===== src/rtl/elevator_pkg.sv =====
// elevator_pkg: shared floor constants, floor type and dispatcher state encoding
package elevator_pkg;
  localparam int NUM_FLOORS = 7;
  localparam int FLOOR_W = 3;
  typedef logic [FLOOR_W-1:0] floor_t;
  localparam floor_t INVALID_FLOOR = 3'b111;
  typedef enum logic [1:0] {IDLE, ISSUE, HOLDOFF} disp_state_t;
endpackage


===== src/rtl/hall_rr_arbiter.sv =====
// hall_rr_arbiter: combinational round-robin pick; request=pending floors, rr_ptr=search start, grant_valid/grant_floor=winner
module hall_rr_arbiter import elevator_pkg::*; #(
  parameter int NUM_FLOORS = elevator_pkg::NUM_FLOORS
) (
  input  logic [NUM_FLOORS-1:0] request,
  input  floor_t                rr_ptr,
  output logic                  grant_valid,
  output floor_t                grant_floor
);
  floor_t idx;
  always_comb begin
    grant_valid = 1'b0;
    grant_floor = '0;
    idx = '0;
    for (int i = 0; i < NUM_FLOORS; i++) begin
      idx = floor_t'((int'(rr_ptr) + i) % NUM_FLOORS);
      if (!grant_valid && request[idx]) begin
        grant_valid = 1'b1;
        grant_floor = idx;
      end
    end
  end
endmodule


===== src/rtl/hall_call_dispatcher.sv =====
// hall_call_dispatcher: latches hall calls, issues them to the car round-robin, clears them on dwell; clk/reset, hall_buttons, current_floor_in in; hall_r_nwr, hall_request_floor, hall_lamps, busy out
module hall_call_dispatcher import elevator_pkg::*; #(
  parameter int NUM_FLOORS     = elevator_pkg::NUM_FLOORS,
  parameter int DWELL_CYCLES   = 2,
  parameter int HOLDOFF_CYCLES = 1
) (
  input  logic                  clk,
  input  logic                  reset,
  input  logic [NUM_FLOORS-1:0] hall_buttons,
  input  floor_t                current_floor_in,
  output logic                  hall_r_nwr,
  output floor_t                hall_request_floor,
  output logic [NUM_FLOORS-1:0] hall_lamps,
  output logic                  busy
);
  localparam int DW = $clog2(DWELL_CYCLES + 1);
  localparam int HW = $clog2(HOLDOFF_CYCLES + 1) + 1;
  disp_state_t state;
  floor_t rr_ptr, cur_q, grant_floor;
  logic [HW-1:0] hcnt;
  logic [DW-1:0] dcnt, dcnt_n;
  logic [NUM_FLOORS-1:0] unsent, btn_q, press, clr, iss_clr, lamps_n, unsent_n;
  logic armed, grant_valid;
  hall_rr_arbiter #(.NUM_FLOORS(NUM_FLOORS)) u_arb (
    .request(unsent),
    .rr_ptr(rr_ptr),
    .grant_valid(grant_valid),
    .grant_floor(grant_floor)
  );
  // armed stays low for the first edge after reset so levels held through reset only load the history
  always_comb begin
    dcnt_n = (current_floor_in == INVALID_FLOOR) ? '0 :
             (current_floor_in != cur_q || dcnt == '0) ? DW'(1) :
             (dcnt == DW'(DWELL_CYCLES)) ? dcnt : dcnt + 1'b1;
    clr = '0;
    if (dcnt_n == DW'(DWELL_CYCLES) && int'(current_floor_in) < NUM_FLOORS) clr[current_floor_in] = 1'b1;
    press = armed ? (hall_buttons & ~btn_q) & (~hall_lamps | clr) : '0;
    iss_clr = '0;
    if (state == ISSUE) iss_clr[hall_request_floor] = 1'b1;
    lamps_n = (hall_lamps & ~clr) | press;
    unsent_n = (unsent & ~clr & ~iss_clr) | press;
  end
  always_ff @(posedge clk) begin
    if (reset) begin
      state <= IDLE;
      rr_ptr <= '0;
      hcnt <= '0;
      unsent <= '0;
      btn_q <= '0;
      armed <= 1'b0;
      cur_q <= INVALID_FLOOR;
      dcnt <= '0;
      hall_r_nwr <= 1'b1;
      hall_request_floor <= '0;
      hall_lamps <= '0;
      busy <= 1'b0;
    end else begin
      btn_q <= hall_buttons;
      armed <= 1'b1;
      cur_q <= current_floor_in;
      dcnt <= dcnt_n;
      unsent <= unsent_n;
      hall_lamps <= lamps_n;
      busy <= |lamps_n;
      case (state)
        IDLE: if (grant_valid) begin
          state <= ISSUE;
          hall_r_nwr <= 1'b0;
          hall_request_floor <= grant_floor;
        end
        ISSUE: begin
          hall_r_nwr <= 1'b1;
          rr_ptr <= (hall_request_floor == floor_t'(NUM_FLOORS - 1)) ? '0 : hall_request_floor + 1'b1;
          hcnt <= HW'(1);
          state <= (HOLDOFF_CYCLES == 0) ? IDLE : HOLDOFF;
        end
        HOLDOFF: if (hcnt >= HW'(HOLDOFF_CYCLES)) state <= IDLE; else hcnt <= hcnt + 1'b1;
        default: state <= IDLE;
      endcase
    end
  end
endmodule

===== config.mk =====
export PLATFORM = ihp-sg13g2
export DESIGN_NAME = hall_call_dispatcher
export DESIGN_NICKNAME = d
export VERILOG_FILES = /design/src/rtl/elevator_pkg.sv /design/src/rtl/hall_rr_arbiter.sv /design/src/rtl/hall_call_dispatcher.sv
export SDC_FILE = /design/constraint.sdc
export NUM_CORES = 1
export LEC_CHECK = 0
export BUFFER_PORTS_ARGS = -buffer_cell sg13g2_buf_4
export CORE_ASPECT_RATIO = 0.6
export CORE_UTILIZATION = 45
export CTS_BUF_LIST = sg13g2_buf_8
export DETAILED_ROUTE_END_ITERATION = 12
export PLACE_DENSITY = 0.61
export SLEW_MARGIN = 15
export SYNTH_ARGS = -nofsm -noshare
export SYNTH_HDL_FRONTEND = slang
export SYNTH_SLANG_ARGS = --single-unit

===== constraint.sdc =====
create_clock -name clk -period 1.9 [get_ports clk]
set_clock_uncertainty 0.05 [all_clocks]
set_input_delay 0.38 -clock clk [delete_from_list [all_inputs] [get_ports clk]]
set_output_delay 0.38 -clock clk [all_outputs]
set_load 0.005 [all_outputs]

==> flow_metrics.env, run 1 <==
export IMPL_die_h_um=117.1
export IMPL_start_kind="flop"
export IMPL_leakagePower_uw=0.3254
export IMPL_max_slew_worst_pin_slew_ps=242.7
export IMPL_die_w_um=171.8
export IMPL_maxCapViolations=0
export IMPL_grt_use_metal4_pct=0
export IMPL_finalCritPeriodShare_pct=94.29
export IMPL_endpoint_kind="flop"
export IMPL_fp_row_count=21
export IMPL_avgSynthCellArea_um2=14.94
export IMPL_io_pins=24
export IMPL_drv_fanout=0
export IMPL_period_needed_ps=1791
export IMPL_netlist_instances=338
export IMPL_grt_overflow=0
export IMPL_hold_path_class="reg -> reg"
export IMPL_antenna_found_initial=0
export IMPL_cp_max_fo=8
export IMPL_antenna_left=0
export IMPL_finalHoldViolCount=0
export IMPL_drt_iter0_drc=103
export IMPL_clockBufferDepth=2
export IMPL_irDropWorstVdd_mv=13.23
export IMPL_drt_wl_total_um=10860
export IMPL_n_tap_cell=0
export IMPL_insertion_delay_ps=170
export IMPL_yosysSeqAreaShare_pct=37.84
export IMPL_busiest_layer="Metal2"
export IMPL_grt_max_degree=9
export IMPL_viasPerCell=6.078
export IMPL_yosysUniqueCellTypes=36
export IMPL_initial_core_util_pct=46.66
export IMPL_vias=2735
export IMPL_slew_violations=0
export IMPL_place_ws_ps=39.73
export IMPL_layout_common_cells="buf_1, tiehi, dfrbpq_1"
export IMPL_layout_nets=463
export IMPL_final_common_cell="buf_1"
export IMPL_reg2reg_depth=11
export IMPL_slew_headroom_pct=90.32
export IMPL_grt_pass1_wl_um=17620
export IMPL_setup_slack_ps=108.5
export IMPL_use_metal3_pct=15.15
export IMPL_whs_path_depth=1
export IMPL_path_class="reg -> reg"
export IMPL_yosys_warnings=1
export IMPL_setup_violations_final=0
export IMPL_dp_final_hpwl_um=8772
export IMPL_dr_pass1_iters=4
export IMPL_fmax_mhz=558.2
export IMPL_clock_sinks=39
export IMPL_gp_congestion=0.5291
export IMPL_core_um2=10820
export IMPL_p_per_area_nw_per_um2=558.4
export IMPL_cp_data_required_time_ps=1890
export IMPL_cts_tree="done"
export IMPL_path_clk_slew_ps=30
export IMPL_status="complete, no violations"
export IMPL_root_buffer="buf_8"
export IMPL_insertedDiodeCount=0
export IMPL_drive_above_1_share_pct=12.44
export IMPL_gr_usage_metal2_pct=15.62
export IMPL_portBuffers=23
export IMPL_cts_buffers=9
export IMPL_finish_instance_area_um2=6044
export IMPL_cts_hold_fix_buffers=0
export IMPL_synth_ff_type="dfrbpq_1"
export IMPL_syn2layout_area_growth_pct=19.69
export IMPL_drc=0
export IMPL_yosys_register_bits=39
export IMPL_avgRoutedWirePerCell_um=24.13
export IMPL_syn_area_um2=5049
export IMPL_grt_pass1_vias=2885
export IMPL_cp_arrival_ps=1780
export IMPL_dieArea_um2=20100
export IMPL_grt_total_usage_pct=7.713
export IMPL_dpl_cell_area_um2=5766
export IMPL_htree_levels=3
export IMPL_power_total_uw=3375
flip-flops by register name, indices dropped and copies added, names as in the netlist:
name / flops
armed: 1
busy: 1
hall_request_floor: 3
hcnt: 2
dcnt: 2
unsent: 7
hall_r_nwr: 1
hall_lamps: 7
state: 2
cur_q: 3
rr_ptr: 3
btn_q: 7
per-stage QoR:
stage | utilization (%) | hold WS [ps] | setup TNS, ps | std cells
after floorplan | - | 205.0 | 0 | 376
after global placement | 53.29 | 218.1 | 0 | 437
after detailed placement | 53.29 | 221.3 | 0 | 437
after CTS | 55.30 | 229.6 | 0 | 447
after global routing | 55.85 | 246.2 | -11.93 | 450
final | 55.85 | 228.8 | 0 | 450
kinds of logic after synthesis:
group / share of synthesized area [%]
AOI/OAI and AO/OA: 16.95
xor gates and xnor gates: 1.725
buffers and inverters: 8.014
DFF: 37.84
muxes: 5.175
other: 0.1437
and+or+nand+nor: 30.15
critical path: stages (launching register included):
cell	delay, ps
dfrbpq_2	220
buf_4	120
buf_1	130
mux2_1	190
o21ai_1	100
a22oi_1	160
or2_1	140
nor4_1	140
buf_1	120
or3_1	110
nor3_1	50
a221oi_1	120
area by class of cell:
class	instances	area (µm²)
Fill cell	636	4777
Multi-Input combinational cell	265	2734
Sequential cell	39	1914
Timing Repair Buffer	84	820.1
Tie cell	39	283.0
Clock buffer	9	212.3
Inverter	13	74.39
Clock inverter	1	5.443
metal layers:
| metal | vias up | wire [µm] |
|---|---|---|
| Metal5 | - | 10 |
| Metal4 | 2 | 231 |
| Metal3 | 70 | 5767 |
| Metal2 | 1235 | 4847 |
| Metal1 | 1428 | - |
synth_stat cells (7+ instances only):
cell	number	area share, %
a221oi_1	7	2.0
inv_1	11	1.2
nand2b_1	16	2.9
nor3_1	7	1.3
nor2b_1	20	3.6
a21oi_1	32	5.7
dfrbpq_1	39	38
or2_1	8	1.4
nand3_1	14	2.5
o21ai_1	31	5.6
and2_1	11	2.0
nor4_1	13	2.8
nor2_1	25	3.6
a22oi_1	11	2.4
mux2_1	9	3.2
nand2_1	16	2.3
buf_8	9	4.2
nand3b_1	11	2.8
where the power goes:
| group | switching, µW | internal (µW) | total [µW] |
|---|---|---|---|
| combinational | 821 | 641 | 1460 |
| clock | 224 | 349 | 573 |
| sequential | 78.4 | 1260 | 1340 |
repair_timing:
| action | in CTS | in global routing |
|---|---|---|
| setup endpoints to repair | 0 | 4 |
| setup buffers | 0 | 3 |
| resized for setup | 0 | 11 |
final timing paths:
kind / endpoint / slack [ps] / start
worst max-delay path: hall_request_floor[2]$_SDFFE_PP0P_ / 110 / rr_ptr[2]$_SDFFE_PP0P_
worst min-delay path: hcnt[1]$_SDFFE_PP0P_ / 230 / hcnt[1]$_SDFFE_PP0P_
worst max register to register: hall_request_floor[2]$_SDFFE_PP0P_ / 110 / rr_ptr[2]$_SDFFE_PP0P_
worst min register to register: hcnt[1]$_SDFFE_PP0P_ / 230 / hcnt[1]$_SDFFE_PP0P_
(Power assumes the default switching activity.)
==> inputs of run 2 (changes only) <==
--- a/config.mk
+++ b/config.mk
@@ -7,6 +7,7 @@
 export LEC_CHECK = 0
 export BUFFER_PORTS_ARGS = -buffer_cell sg13g2_buf_4
 export CORE_ASPECT_RATIO = 0.6
+export CORE_MARGIN = 24
 export CORE_UTILIZATION = 45
 export CTS_BUF_LIST = sg13g2_buf_8
 export DETAILED_ROUTE_END_ITERATION = 12
==> run 2 against run 1 <==
Global-route usage shrank 1.4 points. Final cell count up 1.1%. Routed wire length rose by 4.0%. Register-to-register slack worse by 40 ps. Power rose by 2.8%. Sequential share of layout area decreased by 0.53 points.
==> flow_metrics.env, run 2 (synthesis results as in run 1) <==
export IMPL_grt_pass1_vias=2796
export IMPL_p_int_uw=2307
export IMPL_dr_pass1_iters=4
export IMPL_power_total_uw=3468
export IMPL_setup_violations_final=0
export IMPL_slew_headroom_pct=88.28
export IMPL_dieArea_um2=24030
export IMPL_endpoint_kind="flop"
export IMPL_start_kind="flop"
export IMPL_initial_core_util_pct=46.66
export IMPL_maxCapViolations=0
export IMPL_drt_iter0_drc=116
export IMPL_portBuffers=23
export IMPL_layout_common_cells="buf_1, tiehi, dfrbpq_1"
export IMPL_tns_ps=0
export IMPL_irDropWorstVdd_mv=7.917
export IMPL_top_regs="btn_q x7, hall_lamps x7, unsent x7"
export IMPL_grt_pass1_wl_um=17300
export IMPL_drv_fanout=0
export IMPL_finalCritPeriodShare_pct=96.29
export IMPL_pwr_share_seq_pct=38.7
export IMPL_timing_hold_ws_ps=221.8
export IMPL_insertedDiodeCount=0
export IMPL_gp_congestion=0.5150
export IMPL_switchingPower_uw=1161
export IMPL_switching_share_pct=33.48
export IMPL_n_tap_cell=0
export IMPL_die_w_um=184.8
export IMPL_grt_overflow=0
export IMPL_clock_sinks=39
export IMPL_antenna_left=0
export IMPL_insertion_delay_ps=170
export IMPL_fp_row_count=21
export IMPL_cp_slowest_cell="dfrbpq_1"
export IMPL_avgRoutedWirePerCell_um=24.82
export IMPL_fin_util_pct=56.86
export IMPL_path_class="reg -> reg"
export IMPL_dp_final_hpwl_um=8951
export IMPL_path_clk_slew_ps=30
export IMPL_combinationalPowerShare_pct=45.1
export IMPL_status="complete, no violations"
export IMPL_cts_buffers=9
export IMPL_core_um2=10820
export IMPL_drc=0
export IMPL_fmax_mhz=546.6
export IMPL_vias=2758
export IMPL_cts_tree="done"
export IMPL_final_common_cell="buf_1"
export IMPL_period_needed_ps=1829
export IMPL_htree_levels=3
export IMPL_grt_total_usage_pct=6.269
export IMPL_cp_arrival_ps=1810
export IMPL_cp_cell_sequence="mux2_1, mux2_2, a221oi_1, o21ai_1, buf_1, nor4_2, buf_1, or3_1, nor3_1, a221oi_1"
export IMPL_antenna_found_initial=0
export IMPL_drive_above_1_share_pct=15.16
export IMPL_p_per_area_nw_per_um2=563.7
export IMPL_crit_buf_inv=2
export IMPL_path_delay_family="compound AO/OA/AOI/OAI gates"
export IMPL_grt_max_degree=9
export IMPL_die_h_um=130.1
export IMPL_max_slew_worst_pin_slew_ps=293.8
export IMPL_leakagePower_uw=0.3197
export IMPL_hold_path_class="reg -> reg"
export IMPL_place_ws_ps=-48.70
export IMPL_drt_wl_total_um=11290
export IMPL_clkPwrFrac_pct=16.2
export IMPL_io_pins=24
export IMPL_root_buffer="buf_8"
export IMPL_cp_data_required_time_ps=1880
export IMPL_slew_violations=0
export IMPL_max_stage_delay_ps=250
export IMPL_clockBufferDepth=2
export IMPL_viasPerCell=6.062
export IMPL_syn2layout_area_growth_pct=21.85
export IMPL_cp_max_fo=6
export IMPL_finalHoldViolCount=0
export IMPL_cts_hold_fix_buffers=0
export IMPL_setup_slack_ps=70.57
export IMPL_layout_nets=468
[run 2: cell types whose count changed in the layout (fill, tap and decap cells not counted), sizes merged]
| cell | previous run | this run |
|---|---|---|
| buf | 93 | 98 |
[run 2: per-layer routing]
layer | vias to the layer above | track usage [%] | routed length, µm
Metal2 | 1237 | 12.56 | 4996
Metal1 | 1436 | - | -
Metal3 | 83 | 12.44 | 6000
Metal5 | - | 0 | 21
Metal4 | 2 | 0 | 275
[run 2: worst paths after layout]
kind,from,to,slack (ps),cells after the start
max reg2reg,unsent[6]$_SDFF_PP0_,hall_request_floor[2]$_SDFFE_PP0P_,70,10
min reg2reg,hcnt[1]$_SDFFE_PP0P_,hcnt[1]$_SDFFE_PP0P_,220,1
min,hcnt[1]$_SDFFE_PP0P_,hcnt[1]$_SDFFE_PP0P_,220,1
max,unsent[6]$_SDFF_PP0_,hall_request_floor[2]$_SDFFE_PP0P_,70,10
[run 2: power groups by stage]
stage	Clock, µW	Sequential [µW]	Combinational [µW]
after floorplan	0	1320	1070
after global placement	0	1340	1400
after detailed placement	0	1340	1390
after CTS	578	1330	1410
after global routing	615	1350	1690
final	561	1340	1570
[run 2: cell type report]
class / instances / area [µm²]
clock buffer: 9 / 212.3
clock inverter: 1 / 5.443
fill: 625 / 4668
inverter: 13 / 74.39
multi-input combinational: 265 / 2778
sequential: 39 / 1916
tie: 39 / 283.0
timing repair buffer: 89 / 883.6
[run 2: worst register-to-register path, delay by kind of cell, from the launching register on]
family	cells	stage delay, ps
flops	1	250
simple gates	3	330
compound gates	3	490
buf+inv	2	250
mux	2	340
[run 2: timing repair]
action	in CTS	in global routing
gates resized for setup	1	24
setup buffers	1	5
setup endpoints to repair	3	4
pin swaps	2	7
cloned	0	0
[run 2: metrics by stage]
| step | cells | cell area [µm²] |
|---|---|---|
| 3_5_place_dp | 439 | 5795 |
| 6_report | 455 | 6153 |
| 2_1_floorplan | 376 | 5325 |
| 5_1_grt | 455 | 6153 |
| 3_3_place_gp | 439 | 5795 |
| 4_1_cts | 450 | 6022 |
==> inputs of run 3 (changes only) <==
--- a/config.mk
+++ b/config.mk
@@ -11,8 +11,9 @@
 export CORE_UTILIZATION = 45
 export CTS_BUF_LIST = sg13g2_buf_8
 export DETAILED_ROUTE_END_ITERATION = 12
-export PLACE_DENSITY = 0.61
+export PLACE_DENSITY = 0.62
 export SLEW_MARGIN = 15
 export SYNTH_ARGS = -nofsm -noshare
 export SYNTH_HDL_FRONTEND = slang
+export SYNTH_HIERARCHICAL = 1
 export SYNTH_SLANG_ARGS = --single-unit
==> run 3 against run 2 <==
Via count fell by 7.4%. First-iteration DRC count rose by 1.7%. Sequential share of layout area rose by 1.9 points. Critical path type unchanged. Largest cell class unchanged. Highest routed layer unchanged.
==> flow_metrics.env, run 3 <==
export IMPL_tns_ps=0
export IMPL_crit_buf_inv=3
export IMPL_p_per_area_nw_per_um2=561.9
export IMPL_use_metal3_pct=11.87
export IMPL_dieArea_um2=23150
export IMPL_clockBufferDepth=2
export IMPL_die_w_um=181.1
export IMPL_netlist_instances=328
export IMPL_path_clk_slew_ps=30
export IMPL_cp_arrival_ps=1780
export IMPL_place_ws_ps=25.59
export IMPL_yosysSeqAreaShare_pct=39.96
export IMPL_path_delay_family="compound AO/OA/AOI/OAI gates"
export IMPL_grt_pass1_wl_um=16380
export IMPL_synth_comb_area_leader="simple AND/OR/NAND/NOR gates"
export IMPL_grt_total_usage_pct=6.120
export IMPL_drt_wl_total_um=10340
export IMPL_timing_hold_ws_ps=220.9
export IMPL_synth_xor_area_share_pct=0.6072
export IMPL_grt_overflow=0
export IMPL_cp_slowest_cell="dfrbpq_2"
export IMPL_avgRoutedWirePerCell_um=24.15
export IMPL_synth_ff_type="dfrbpq_1"
export IMPL_cp_data_required_time_ps=1890
export IMPL_grt_max_degree=9
export IMPL_dp_final_hpwl_um=8603
export IMPL_cp_max_fo=8
export IMPL_dpl_cell_count=418
export IMPL_layout_nets=441
export IMPL_final_common_cell="nor2_1"
export IMPL_drt_iter0_drc=118
export IMPL_max_slew_worst_pin_slew_ps=322.4
export IMPL_synth_most_common_cell="nor2_1"
export IMPL_insertion_delay_ps=170
export IMPL_vias=2555
export IMPL_clock_sinks=39
export IMPL_avgSynthCellArea_um2=14.58
export IMPL_period_needed_ps=1787
export IMPL_maxCapViolations=0
export IMPL_finalCritPeriodShare_pct=94.03
export IMPL_path_class="reg -> reg"
export IMPL_endpoint_kind="flop"
export IMPL_initial_core_util_pct=47.56
export IMPL_cts_tree="done"
export IMPL_n_tap_cell=0
export IMPL_cp_cell_sequence="buf_4, buf_2, nor2_1, a22oi_1, o21ai_1, a221oi_1, buf_1, and4_1, nor4_1, o21ai_1, nand2_1, a21oi_1"
export IMPL_layout_common_cells="nor2_1, tiehi, dfrbpq_1"
export IMPL_setup_slack_ps=113.5
export IMPL_fmax_mhz=559.7
export IMPL_fin_cells=428
export IMPL_busiest_layer="Metal2"
export IMPL_leakagePower_uw=0.2899
export IMPL_drive_above_1_share_pct=12.15
export IMPL_dr_pass1_iters=4
export IMPL_cts_buffers=9
export IMPL_yosys_register_bits=39
export IMPL_fp_row_count=20
export IMPL_setup_violations_final=0
export IMPL_status="complete, no violations"
export IMPL_portBuffers=23
export IMPL_nFillCells=579
export IMPL_antenna_left=0
export IMPL_start_kind="flop"
export IMPL_die_h_um=127.8
export IMPL_finalHoldViolCount=0
export IMPL_htree_levels=3
export IMPL_synthMuxAreaShare_pct=7.704
export IMPL_irDropWorstVdd_mv=22.21
export IMPL_hold_path_class="reg -> reg"
export IMPL_root_buffer="buf_8"
export IMPL_synth_compound_area_share_pct=14.42
export IMPL_yosysTopAreaCell="dfrbpq_1"
export IMPL_io_pins=24
export IMPL_antenna_found_initial=0
export IMPL_gr_usage_metal2_pct=12.63
export IMPL_ys_top_cells_by_count="nor2_1, dfrbpq_1, nand2_1"
export IMPL_gp_congestion=0.5047
export IMPL_synth_top_area_share_pct=39.96
export IMPL_synth_top_cells_by_area="dfrbpq_1, nor2_1, nand2_1"
export IMPL_grt_pass1_vias=2661
export IMPL_grt_use_metal4_pct=0
export IMPL_crit_top_cell="o21ai_1"
export IMPL_insertedDiodeCount=0
export IMPL_slew_violations=0
export IMPL_rsz0062_at_grt="no"
export IMPL_core_um2=10050
export IMPL_drv_fanout=0
export IMPL_syn_area_um2=4781
export IMPL_syn2layout_area_growth_pct=21.21
export IMPL_slew_headroom_pct=87.14
export IMPL_max_stage_delay_ps=210
export IMPL_top_regs="btn_q x7, hall_lamps x7, unsent x7"
export IMPL_yosysUniqueCellTypes=34
export IMPL_synthSimpleGateAreaFrac_pct=32.34
export IMPL_viasPerCell=5.970
export IMPL_yosys_warnings=4
export IMPL_drc=0
==> run 3: changes by cell type in the layout (fill, tap and decap cells not counted), sizes merged, moves of 6 or more <==
| cell | change |
|---|---|
| o21ai | -12 |
| nand3b | -6 |
| nand2b | -7 |
| nand2 | +20 |
| buf | -23 |
| nor2 | +20 |
| nor4 | -7 |
==> run 3: area by class of cell <==
type / instances / area [µm²] / area share, %
Clock buffer: 9 / 212.3 / 3.663
Clock inverter: 1 / 5.443 / 0.09393
Inverter: 11 / 61.69 / 1.064
Multi-Input combinational cell: 263 / 2647 / 45.68
Sequential cell: 39 / 1914 / 33.03
Tie cell: 39 / 283.0 / 4.884
Timing Repair Buffer: 66 / 671.3 / 11.58
==> run 3: worst paths after layout <==
| path | cells past startpoint | endpoint | from | slack, ps |
|---|---|---|---|---|
| max | 12 | hall_request_floor[1]$_SDFFE_PP0P_ | rr_ptr[2]$_SDFFE_PP0P_ | 110 |
| min | 1 | hcnt[1]$_SDFFE_PP0P_ | hcnt[1]$_SDFFE_PP0P_ | 220 |
| max reg2reg | 12 | hall_request_floor[1]$_SDFFE_PP0P_ | rr_ptr[2]$_SDFFE_PP0P_ | 110 |
| min reg2reg | 1 | hcnt[1]$_SDFFE_PP0P_ | hcnt[1]$_SDFFE_PP0P_ | 220 |
==> run 3: kinds of logic (layout without fill, tap and decap cells) <==
kind of cell / Yosys count / count (layout)
buf+inv: 25 / 87
compound gates: 67 / 67
mux: 17 / 17
xor+xnor: 2 / 2
other cells: 1 / 39
simple gates: 177 / 177
flops: 39 / 39
==> run 3: metal layers <==
| metal | wire length (µm) | vias up |
|---|---|---|
| Metal3 | 5449 | 30 |
| Metal5 | 60 | - |
| Metal1 | - | 1345 |
| Metal4 | 87 | 4 |
| Metal2 | 4741 | 1176 |
==> run 3: metrics by stage <==
step,instance area [µm²],total power [µW],util (%)
6_report,5795,3257,57.65
5_1_grt,5795,3413,57.65
4_1_cts,5764,3200,57.35
3_5_place_dp,5547,2635,55.18
3_3_place_gp,5547,2633,55.18
2_1_floorplan,5057,2254,-
==> run 3: report_power, final <==
group / switching [µW] / total [µW] / internal [µW]
Clock: 211 / 560 / 349
Combinational: 741 / 1360 / 614
Sequential: 83.4 / 1340 / 1260
Total: 1040 / 3260 / 2220
==> run 3: repair_timing <==
action / CTS / global route
resized for setup: 0 / 9
endpoints found under the hold margin: 0 / 0
hold buffers: 0 / 0
endpoints found under the setup margin: 0 / 4
setup buffers: 0 / 0
